$ cat config.mk
export PLATFORM = ihp-sg13g2
export DESIGN_NAME = truth_table_sequencer
export DESIGN_NICKNAME = d
export VERILOG_FILES = /design/src/rtl/truth_table_sequencer.sv
export SDC_FILE = /design/constraint.sdc
export NUM_CORES = 1
export LEC_CHECK = 0
export BUFFER_PORTS_ARGS = -buffer_cell sg13g2_buf_2
export CAP_MARGIN = 10
export CORE_MARGIN = 22
export CORE_UTILIZATION = 30
export DETAILED_ROUTE_END_ITERATION = 6
export PLACE_DENSITY = 0.47
export SETUP_SLACK_MARGIN = 0.3
export SLEW_MARGIN = 10
export SYNTH_ARGS = -nofsm -noshare
export SYNTH_HDL_FRONTEND = slang
export SYNTH_SLANG_ARGS = --single-unit
$ cat constraint.sdc
create_clock -name CLK -period 1.6 [get_ports CLK]
set_input_delay 0.32 -clock CLK [delete_from_list [all_inputs] [get_ports CLK]]
set_output_delay 0.32 -clock CLK [all_outputs]
set_load 0.1 [all_outputs]
$ cat src/rtl/truth_table_sequencer.sv
// Exhaustive truth-table sweeper: drives every input vector, samples reference/DUT outputs, tallies results.
// Optional macro TT_CAPTURE_EN adds the TT port holding the captured DUT truth table.
module truth_table_sequencer #(
  parameter int N_IN   = 4,
  parameter int SETTLE = 1
) (
  input  logic            CLK,
  input  logic            RST,
  input  logic            START,
  output logic [N_IN-1:0] VEC,
  input  logic            F_REF,
  input  logic            F_DUT,
  output logic            BUSY,
  output logic            DONE,
  output logic            PASS,
  output logic [N_IN:0]   ERR_CNT,
  output logic [N_IN:0]   ONES_CNT,
  output logic [N_IN-1:0] FIRST_ERR
`ifdef TT_CAPTURE_EN
  ,
  output logic [(1<<N_IN)-1:0] TT
`endif
);

  localparam int CW = (SETTLE > 0) ? $clog2(SETTLE + 1) : 1;
  localparam logic [CW-1:0] SETTLE_C = CW'(SETTLE);

  typedef enum logic [1:0] {
    ST_IDLE,
    ST_RUN,
    ST_FIN
  } state_e;

  state_e          state_q, state_d;
  logic [N_IN-1:0] vec_q, vec_d;
  logic [CW-1:0]   cnt_q, cnt_d;
  logic [N_IN:0]   err_q, err_d;
  logic [N_IN:0]   ones_q, ones_d;
  logic [N_IN-1:0] first_q, first_d;
  logic            pass_q, pass_d;
`ifdef TT_CAPTURE_EN
  logic [(1<<N_IN)-1:0] tt_q, tt_d;
`endif

  always_comb begin
    state_d = state_q;
    vec_d   = vec_q;
    cnt_d   = cnt_q;
    err_d   = err_q;
    ones_d  = ones_q;
    first_d = first_q;
    pass_d  = pass_q;
`ifdef TT_CAPTURE_EN
    tt_d    = tt_q;
`endif
    case (state_q)
      ST_IDLE: begin
        if (START) begin
          state_d = ST_RUN;
          vec_d   = '0;
          cnt_d   = '0;
          err_d   = '0;
          ones_d  = '0;
          first_d = '0;
          pass_d  = 1'b0;
`ifdef TT_CAPTURE_EN
          tt_d    = '0;
`endif
        end
      end
      ST_RUN: begin
        if (cnt_q != SETTLE_C) begin
          cnt_d = cnt_q + 1'b1;
        end else begin
          if (F_REF != F_DUT) begin
            err_d = err_q + 1'b1;
            if (err_q == '0) first_d = vec_q;
          end
          if (F_DUT) ones_d = ones_q + 1'b1;
`ifdef TT_CAPTURE_EN
          tt_d[vec_q] = F_DUT;
`endif
          // PASS uses the count including this final sample
          if (vec_q == '1) begin
            state_d = ST_FIN;
            pass_d  = (err_d == '0);
          end else begin
            vec_d = vec_q + 1'b1;
            cnt_d = '0;
          end
        end
      end
      ST_FIN:  state_d = ST_IDLE;
      default: state_d = ST_IDLE;
    endcase
  end

  always_ff @(posedge CLK or posedge RST) begin
    if (RST) begin
      state_q <= ST_IDLE;
      vec_q   <= '0;
      cnt_q   <= '0;
      err_q   <= '0;
      ones_q  <= '0;
      first_q <= '0;
      pass_q  <= 1'b0;
`ifdef TT_CAPTURE_EN
      tt_q    <= '0;
`endif
    end else begin
      state_q <= state_d;
      vec_q   <= vec_d;
      cnt_q   <= cnt_d;
      err_q   <= err_d;
      ones_q  <= ones_d;
      first_q <= first_d;
      pass_q  <= pass_d;
`ifdef TT_CAPTURE_EN
      tt_q    <= tt_d;
`endif
    end
  end

  assign VEC       = vec_q;
  assign BUSY      = (state_q == ST_RUN);
  assign DONE      = (state_q == ST_FIN);
  assign PASS      = pass_q;
  assign ERR_CNT   = err_q;
  assign ONES_CNT  = ones_q;
  assign FIRST_ERR = first_q;
`ifdef TT_CAPTURE_EN
  assign TT        = tt_q;
`endif

endmodule

**Word level (Yosys, flattened, before mapping)**

Cells that the tools add are included.
Widths: inputs -> output; s select.

- Register bits: 22
- Latch bits: 0
- Bits in writable memories: 0
- Memory bits (read-only): 0
- Bits of input ports: 5
- Word-level logic and storage cells: 61
- Memories kept: 0

- $add $sub $neg: 4
- Multiply operators: 0
- Div/mod/pow operators: 0
- $lt $le $gt $ge: 0
- Equality and inequality tests: 11
- Shifts and indexed selects: 0
- Mux-type cells: 28
- Bitwise operators: 0
- Reductions and logical operators: 11

Operators with widths:

| cell | number |
|---|---|
| $mux 5 | 7 |
| $mux 4 | 6 |
| $pmux 5 s2 | 2 |
| $pmux 4 s2 | 2 |
| $reduce_and 4->1 | 3 |
| $add 5x1->5 const B | 2 |
| $logic_not 5->1 | 2 |
| $ne 2x1->1 const B | 4 |
| $mux 2 | 3 |
| $ne 2x2->1 const B | 3 |
| $reduce_and 3->1 | 2 |
| $mux 1 | 5 |
| $reduce_and 5->1 | 1 |
| $add 4x1->4 const B | 1 |
| $eq 4x4->1 const B | 1 |
| $pmux 1 s2 | 2 |
| $pmux 2 s2 | 1 |
| $eq 2x1->1 const B | 1 |
| $eq 2x2->1 const B | 1 |
| $logic_not 2->1 | 1 |
| $reduce_and 2->1 | 1 |
| $reduce_bool 2->1 | 1 |
| $add 1x1->1 const B | 1 |
| $ne 1x1->1 | 1 |

**Longest topological paths before layout**

Gate-level depths: netlist (run 1).

- Depth after elaboration: 8
- Mapped depth: 5

**Worst setup path after synthesis (run 1)**

No wires, ideal clock.

- Path kind: register to output
- From: register state_q[0]
- To: output DONE
- Arrival: 949 ps
- Required time: 1,280 ps
- Slack: 331 ps
- Stages on the path, launching flop included: 3
- Buffers on the path: 1
- Path through: dfrbpq_1 buf_1 nor2b_1

- Longest elaborated chain between the ends: 1

Ends and longest elaborated chain:

| item | RTL line | text |
|---|---|---|
| start, declared | 34 | `state_e state_q, state_d;` |
| start signal, assigned | 111 | `state_q <= state_d;` |
| $eq 2x2->1 | 126 | `assign DONE = (state_q == ST_FIN);` |
| end, declared | 14 | `output logic DONE,` |

No other way between the ends.

**Worst setup path after layout (run 1)**

- From: register state_q[1]
- To: output DONE

The elaborated chain is that of the path after synthesis.

==> results of run 1 <==
## cell type report
class,instances,area [µm²],share of cell area (%)
inverters,5,27.2,1.11
clock inverters,2,10.9,0.442
repair buffers,35,308,12.5
clock buffers,5,72.6,2.95
multi-input cells,100,965,39.2
flip-flops and latches,22,1080,43.8
## layout by cell type, fill, tap and decap left out, types with 2 or more instances in the layout
master | synthesis | layout
a21o_1 | 3 | 3
a21oi_1 | 7 | 7
and2_1 | 3 | 3
buf_1 | 4 | 8
buf_2 | 1 | 26
buf_4 | 0 | 6
dfrbpq_1 | 22 | 22
inv_1 | 5 | 7
mux2_1 | 2 | 2
nand2_1 | 11 | 11
nand2b_1 | 4 | 4
nand3_1 | 21 | 21
nand3b_1 | 2 | 2
nand4_1 | 7 | 7
nor2_1 | 13 | 13
nor2b_1 | 5 | 4
o21ai_1 | 11 | 11
xor2_1 | 5 | 5
## worst register-to-register path, delay by kind of cell, from the launching register on
family,cells,stage delay [ns]
flip-flops,1,0.25
AO/OA/AOI/OAI,2,0.30
buffers and inverters,1,0.17
AND/OR/NAND/NOR,1,0.32
## through the flow
stage	hold slack, ns	util [%]
after global placement	0.301	35.7
after detailed placement	0.311	35.7
after global routing	0.331	37.1
final	0.319	37.1
after floorplan	0.301	-
after CTS	0.316	37.1
## registers in the layout, indices dropped and copies added (netlist names)
name       count
ONES_CNT       5
ERR_CNT        5
state_q        2
cnt_q          1
VEC            4
PASS           1
FIRST_ERR      4
## timing repair
| action | 4_1_cts | 5_1_grt |
|---|---|---|
| endpoints found under the hold margin | 0 | 0 |
| gates resized for setup | 1 | 2 |
| setup buffers | 0 | 0 |
| gates cloned | 0 | 0 |
| endpoints found under the setup margin | 1 | 2 |
## per-layer routing
| metal | GRT usage (%) | up-vias | wire length (µm) |
|---|---|---|---|
| Metal4 | 0 | 0 | 74 |
| Metal1 | - | 553 | - |
| Metal5 | 0 | - | 0 |
| Metal2 | 9.82 | 458 | 2290 |
| Metal3 | 6.13 | 16 | 1980 |
## kinds of logic (layout without fill, tap and decap cells)
family                 Yosys count  count (layout)
multiplexers                     2               2
buffers and inverters           10              47
AND/OR/NAND/NOR                 70              70
flip-flops                      22              22
AO/OA/AOI/OAI                   23              23
XOR/XNOR                         5               5
## worst paths after layout
check / from / end / slack (ns) / depth (start not counted)
max: state_q[1]$_DFFE_PP0P_ / DONE / 0.39 / 3
min: START / state_q[0]$_DFFE_PP0P_ / 0.32 / 3
max reg2reg: state_q[0]$_DFFE_PP0P_ / ERR_CNT[3]$_DFFE_PP0P_ / 0.45 / 4
min reg2reg: FIRST_ERR[3]$_DFFE_PP0P_ / FIRST_ERR[3]$_DFFE_PP0P_ / 0.32 / 2
max in group asynchronous: RST / ONES_CNT[1]$_DFFE_PP0P_ / 0.80 / 3
min in group asynchronous: RST / FIRST_ERR[1]$_DFFE_PP0P_ / 0.49 / 2
## power groups by stage
stage,Sequential [µW],Combinational [µW],Clock (µW)
floorplan,1830,465,0
global route,1220,1480,280
CTS,1200,1390,259
detailed placement,1210,1380,0
finish,1200,1380,251
global placement,1210,1380,0
==> impl_metrics.json, run 1 <==
{
  "avgSynthCellArea_um2": 15.9,
  "syn_area_um2": 2100,
  "power_density_nw_per_um2": 1150,
  "max_freq_ghz": 0.829,
  "drv_fanout": 0,
  "slew_violations": 0,
  "viasPerCell": 6.08,
  "crit_fanout": 6,
  "cp_slowest_cell": "dfrbpq_1",
  "clk_latency_ns": 0.20,
  "synth_compound_gate_area_share_pct": 10.8,
  "syn_to_final_growth_pct": 17.0,
  "synth-seq-area-share_pct": 51.2,
  "crit_buf_inv": 2,
  "crit_path_end_kind": "primary output",
  "grt_pass1_vias": 1082,
  "gp_congestion": 0.489,
  "htree_num_levels": 2,
  "worst-slew-pin-transition_ns": 0.327,
  "dp_cells": 162,
  "skew_ns": 0.00626,
  "synthFlopType": "dfrbpq_1",
  "status": "finished clean",
  "root_buffer": "buf_4",
  "ir_drop_mv": 4.18,
  "n_fill_cell": 433,
  "grt_pass1_wl_um": 6860,
  "share_seq_of_total_power_pct": 42.3,
  "min_path_type": "primary input to register",
  "fin_cells": 169,
  "period_share_pct": 75.4,
  "yosys-top-cells-count": "dfrbpq_1 (22), nand3_1 (21), nor2_1 (13), nand2_1 (11), o21ai_1 (11)",
  "critPathMaxStageDelay_ns": 0.24,
  "antenna_found_initial": 0,
  "synthSimpleGateAreaFrac_pct": 29.7,
  "yosysWarnings": 1,
  "start_util_pct": 31.7,
  "clkPwrFrac_pct": 8.9,
  "num_vias": 1027,
  "die_x_um": 128,
  "ys_types": 23,
  "critPathRequiredTime_ns": 1.28,
  "grt_max_degree": 9,
  "period_needed_ns": 1.21,
  "rows": 21,
  "hold_buffers": 0,
  "startpoint_type": "register",
  "clock_sinks": 22,
  "grt-ovfl-total": 0,
  "ant_nets": 0,
  "slew_headroom_pct": 87.0,
  "layout_setup_ws_ns": 0.393,
  "yosysMostFrequentCell": "dfrbpq_1",
  "wl_um": 4350,
  "setup_viol": 0,
  "design_area_um2": 2460,
  "grt.total_usage_pct": 3.87,
  "leakage_uw": 0.271,
  "synth_comb_area_leader": "simple AND/OR/NAND/NOR gates",
  "drt-pass1-iter-count": 4,
  "synthXorXnorAreaFrac_pct": 3.45,
  "syn_nets": 137,
  "crit_type": "register to primary output",
  "cts_max_path_buffers": 2,
  "die_h_um": 128,
  "p_total_uw": 2830,
  "p_comb_share_pct": 48.8,
  "io_pins": 26,
  "placedInstanceArea_um2": 2370,
  "synth.mux.area_fraction_pct": 1.72,
  "yosysTopAreaCell": "dfrbpq_1",
  "p_sw_share_pct": 46.7,
  "rsz0062_at_grt": "false",
  "drive_above_1_share_pct": 20.1,
  "diodes": 0,
  "die_area_um2": 16300,
  "hpwl_um": 3310,
  "drc": 0,
  "place_ws_ns": 0.285,
  "tapCellCount": 0,
  "drtIter0Drc": 86,
  "fin_tns_setup_ns": 0,
  "cts_buffers": 5,
  "crit_arrival_ns": 0.89,
  "synth_top_area_share_pct": 51.2,
  "clk_pin_slew_ns": 0.04,
  "cp_top_family": "buffers and inverters",
  "cp_cell_sequence": "buf_1, nor2b_1, buf_2",
  "synthCells": 132,
  "maxCapViolations": 0,
  "ys_seq_elements": 22,
  "finalHoldViolCount": 0,
  "nets": 174,
  "power.internal_uw": 1510,
  "yosys-top-cells-area": "dfrbpq_1 (51%), nand3_1 (9.1%), o21ai_1 (4.7%)",
  "wl_per_cell_um": 25.8,
  "cts_tree": "done",
  "io_buffers": 25,
  "switching_power_uw": 1320,
  "design.core.area_um2": 6630
}
No activity file was read; power rests on OpenSTA's default activity.
==> run 2, diff against run 1 <==
--- a/config.mk
+++ b/config.mk
@@ -10,7 +10,7 @@
 export CORE_MARGIN = 22
 export CORE_UTILIZATION = 30
 export DETAILED_ROUTE_END_ITERATION = 6
-export PLACE_DENSITY = 0.47
+export PLACE_DENSITY = 0.49
 export SETUP_SLACK_MARGIN = 0.3
 export SLEW_MARGIN = 10
 export SYNTH_ARGS = -nofsm -noshare
==> constraint.sdc (replaced) <==
create_clock -name CLK -period 1 [get_ports CLK]
set_input_delay 0.2 -clock CLK [delete_from_list [all_inputs] [get_ports CLK]]
set_output_delay 0.2 -clock CLK [all_outputs]
set_load 0.1 [all_outputs]
==> impl_metrics.json, run 2 (synthesis results as in run 1) <==
{
  "status": "finished clean",
  "wl_per_cell_um": 25.1,
  "grt-ovfl-total": 0,
  "use_metal3_pct": 7.01,
  "hold_buffers": 0,
  "finalHoldViolCount": 0,
  "grt.total_usage_pct": 4.75,
  "grt_pass1_wl_um": 8340,
  "drtIter0Drc": 54,
  "design_area_um2": 3880,
  "skew_ns": 0.00474,
  "crit_fanout": 4,
  "maxCapViolations": 0,
  "viasPerCell": 5.83,
  "drc": 0,
  "min_path_type": "primary input to register",
  "final_cell_mix": "buf_1 (36), dfrbpq_2 (21), nand3_1 (21)",
  "htree_num_levels": 2,
  "grt_util_metal2_pct": 12.5,
  "slew_headroom_pct": 90.8,
  "grt_pass1_vias": 1288,
  "clock_sinks": 22,
  "start_util_pct": 31.7,
  "fin_cells": 220,
  "grtUsagemetal4_pct": 0.206,
  "critPathRequiredTime_ns": 0.80,
  "fin_tns_setup_ns": 0,
  "design.core.area_um2": 6630,
  "cts_tree": "done",
  "slew_violations": 0,
  "drive_above_1_share_pct": 45.9,
  "ant_nets": 0,
  "wl_um": 5520,
  "root_buffer": "buf_4",
  "ir_drop_mv": 16.8,
  "die_x_um": 128,
  "clk_latency_ns": 0.20,
  "die_area_um2": 16300,
  "tapCellCount": 0,
  "cts_max_path_buffers": 2,
  "cts_buffers": 5,
  "drt-pass1-iter-count": 4,
  "antenna_found_initial": 0,
  "die_h_um": 128,
  "p_total_uw": 6620,
  "final_core_utilization_pct": 58.5,
  "final_common_cell": "buf_1",
  "rows": 21,
  "gp_congestion": 0.486,
  "diodes": 0,
  "rsz0062_at_grt": "true",
  "io_buffers": 25,
  "period_needed_ns": 0.964,
  "clk_pin_slew_ns": 0.05,
  "max_freq_ghz": 1.04,
  "grt-busiest-layer": "Metal2",
  "num_vias": 1283,
  "nets": 224,
  "power_density_nw_per_um2": 1710,
  "leakage_uw": 0.220,
  "grt_max_degree": 9,
  "period_share_pct": 96.4,
  "dp_cells": 174,
  "startpoint_type": "register",
  "io_pins": 26,
  "syn_to_final_growth_pct": 84.2,
  "crit_path_end_kind": "primary output",
  "setup_viol": 0,
  "crit_type": "register to primary output",
  "drv_fanout": 0,
  "worst-slew-pin-transition_ns": 0.232,
  "hpwl_um": 3500,
  "placedInstanceArea_um2": 2600,
  "crit_arrival_ns": 0.76
}
[run 2: changes by cell type in the layout (fill, tap and decap cells not counted), moves of 8 or more]
cell      delta
dfrbpq_1    -21
dfrbpq_2    +21
buf_16      +19
buf_1       +28
nor2_1       -8
buf_2        -9
buf_8       +12
nor2_2       +8
[run 2: routing by layer]
layer	routed length [µm]	vias to the layer above
Metal3	2240	26
Metal1	-	657
Metal2	3170	598
Metal5	6	-
Metal4	106	2
[run 2: worst paths after layout]
check	startpoint	to	slack, ns	cells after the start
worst min register to register	state_q[1]$_DFFE_PP0P_	state_q[0]$_DFFE_PP0P_	0.36	2
worst max register to register	state_q[0]$_DFFE_PP0P_	ONES_CNT[4]$_DFFE_PP0P_	0.05	5
min in group asynchronous	RST	VEC[0]$_DFFE_PP0P_	0.28	2
max in group asynchronous	RST	ONES_CNT[2]$_DFFE_PP0P_	0.50	3
worst min-delay path	START	state_q[0]$_DFFE_PP0P_	0.26	4
worst max-delay path	state_q[0]$_DFFE_PP0P_	BUSY	0.04	4
[run 2: timing repair]
| action | 4_1_cts | 5_1_grt |
|---|---|---|
| resized for setup | 80 | 27 |
| setup buffers | 27 | 11 |
| cloned | 0 | 0 |
| pin swaps | 16 | 14 |
| setup endpoints to repair | 43 | 43 |
[run 2: layout make-up]
class | count | area [µm²]
clock inverters | 2 | 10.9
inverters | 5 | 29.0
multi-input cells | 100 | 1060
clock buffers | 6 | 79.8
fillers | 339 | 2750
flip-flops and latches | 22 | 1120
repair buffers | 85 | 1580
[run 2: per-stage QoR]
stage	hold WS (ns)	setup WS, ns
finish	0.265	0.0362
detailed placement	0.313	0.0265
global route	0.261	-0.0220
CTS	0.252	0.0159
global placement	0.313	0.0295
floorplan	0.282	0.0524
[run 2: worst max-delay path: stages, from the launching register on]
cell and delay, ns:
dfrbpq_2 0.21, nor2b_2 0.11, buf_2 0.09, buf_8 0.07
buf_16 0.08
[run 2: power by group]
group | internal [µW] | switching, µW
Sequential | 1740 | 317
Clock | 202 | 220
Combinational | 2090 | 2050
Total | 4030 | 2580
==> run 3, diff against run 2 <==
--- a/config.mk
+++ b/config.mk
@@ -7,7 +7,7 @@
 export LEC_CHECK = 0
 export BUFFER_PORTS_ARGS = -buffer_cell sg13g2_buf_2
 export CAP_MARGIN = 10
-export CORE_MARGIN = 22
+export CORE_MARGIN = 20
 export CORE_UTILIZATION = 30
 export DETAILED_ROUTE_END_ITERATION = 6
 export PLACE_DENSITY = 0.49
==> impl_metrics.json, run 3 (synthesis results as in run 1) <==
{
  "die_area_um2": 15300,
  "crit_arrival_ns": 1.01,
  "slew_violations": 0,
  "clk_latency_ns": 0.20,
  "grt_pass1_vias": 1199,
  "min_path_type": "primary input to register",
  "grt-ovfl-total": 0,
  "drc": 0,
  "finalHoldViolCount": 0,
  "die_h_um": 124,
  "grt_max_degree": 9,
  "p_sw_share_pct": 40.1,
  "drt-pass1-iter-count": 4,
  "nets": 210,
  "grt_pass1_wl_um": 8260,
  "slew_headroom_pct": 90.4,
  "crit_fanout": 8,
  "drv_fanout": 0,
  "grt.total_usage_pct": 4.94,
  "power.internal_uw": 3650,
  "io_pins": 26,
  "wl_um": 5380,
  "cts_buffers": 5,
  "metal3_length_um": 2100,
  "hpwl_um": 3380,
  "cts_max_path_buffers": 2,
  "multiInputGateArea_um2": 1010,
  "ant_nets": 0,
  "design_area_um2": 3530,
  "root_buffer": "buf_4",
  "wl_metal4_um": 42,
  "placedInstanceArea_um2": 2550,
  "startpoint_type": "register",
  "wl_metal2_um": 3230,
  "rows": 21,
  "drtIter0Drc": 78,
  "dp_cells": 170,
  "design.core.area_um2": 6630,
  "p_total_uw": 6080,
  "tapCellCount": 0,
  "viasPerCell": 5.72,
  "start_util_pct": 31.7,
  "status": "finished clean",
  "fin_cells": 206,
  "die_x_um": 124,
  "worst-slew-pin-transition_ns": 0.240,
  "share_seq_of_total_power_pct": 33.7,
  "clkPwrFrac_pct": 6.8,
  "rsz0062_at_grt": "true",
  "cts_tree": "done",
  "power_density_nw_per_um2": 1720,
  "n_fill_cell": 368,
  "leakage_uw": 0.232,
  "period_share_pct": 92.7,
  "p_comb_share_pct": 59.5,
  "crit_path_end_kind": "register",
  "seq_area_um2": 1110,
  "clk_pin_slew_ns": 0.05,
  "final_cell_mix": "buf_1 (29), nand3_1 (21), dfrbpq_2 (20)",
  "period_needed_ns": 0.927,
  "maxCapViolations": 0,
  "setup_viol": 0,
  "htree_num_levels": 2,
  "syn_to_final_growth_pct": 67.8,
  "drive_above_1_share_pct": 39.3,
  "wl_per_cell_um": 26.1,
  "final_common_cell": "buf_1",
  "max_freq_ghz": 1.08,
  "io_buffers": 25,
  "critPathRequiredTime_ns": 1.08,
  "ir_drop_mv": 14.3,
  "skew_ns": 0.00846,
  "gp_congestion": 0.487,
  "switching_power_uw": 2440,
  "antenna_found_initial": 0,
  "fin_tns_setup_ns": 0,
  "clock_sinks": 22,
  "diodes": 0,
  "num_vias": 1179,
  "crit_type": "register to register"
}
[run 3: changes by cell type in the layout (fill, tap and decap cells not counted), sizes merged]
| cell | change |
|---|---|
| buf | -14 |
[run 3: cell type report]
cell class,count,share of cell area [%]
Clock buffer,6,2.26
Sequential cell,22,31.6
Inverter,5,0.822
Timing Repair Buffer,71,36.5
Multi-Input combinational cell,100,28.6
Clock inverter,2,0.308
[run 3: critical path, stage by stage, from the launching register on]
cell	delay (ns)
dfrbpq_2	0.20
mux2_2	0.17
nor2b_2	0.15
buf_8	0.10
nand4_1	0.13
nand3_1	0.07
[run 3: path summary, 6_finish.rpt]
path,startpoint,to,slack (ns),depth (start not counted)
setup / recovery,state_q[0]$_DFFE_PP0P_,FIRST_ERR[2]$_DFFE_PP0P_,0.07,5
max in group asynchronous,RST,VEC[1]$_DFFE_PP0P_,0.50,3
hold reg to reg,ERR_CNT[1]$_DFFE_PP0P_,ERR_CNT[1]$_DFFE_PP0P_,0.34,1
hold / removal,START,state_q[0]$_DFFE_PP0P_,0.21,3
setup reg to reg,state_q[0]$_DFFE_PP0P_,FIRST_ERR[2]$_DFFE_PP0P_,0.07,5
min in group asynchronous,RST,VEC[2]$_DFFE_PP0P_,0.28,2
[run 3: routing by layer]
metal	vias to the layer above	share of wire, %	GRT usage, %
Metal4	0	0.78	0
Metal5	-	0	0
Metal1	628	-	-
Metal3	10	39	6.97
Metal2	541	60	13.6
[run 3: power by group through the flow]
stage / Combinational, µW / Clock, µW / Sequential [µW]
CTS: 3570 / 428 / 2040
global route: 3800 / 479 / 2080
detailed placement: 2430 / 0 / 1980
finish: 3620 / 415 / 2050
global placement: 2430 / 0 / 1980
floorplan: 837 / 0 / 2980
[run 3: timing repair]
action | CTS | global route
cloned | 0 | 0
pin swaps | 13 | 5
endpoints found under the setup margin | 43 | 43
setup buffers | 28 | 0
resized for setup | 77 | 5
hold buffers | 0 | 0
[run 3: through the flow]
stage	worst slack, ns	hold WS, ns	utilization (%)
global placement	-0.0446	0.307	38.5
finish	0.0726	0.206	53.3
global route	0.00988	0.212	53.3
CTS	0.0585	0.197	52.9
floorplan	0.0524	0.282	-
detailed placement	-0.0476	0.311	38.5
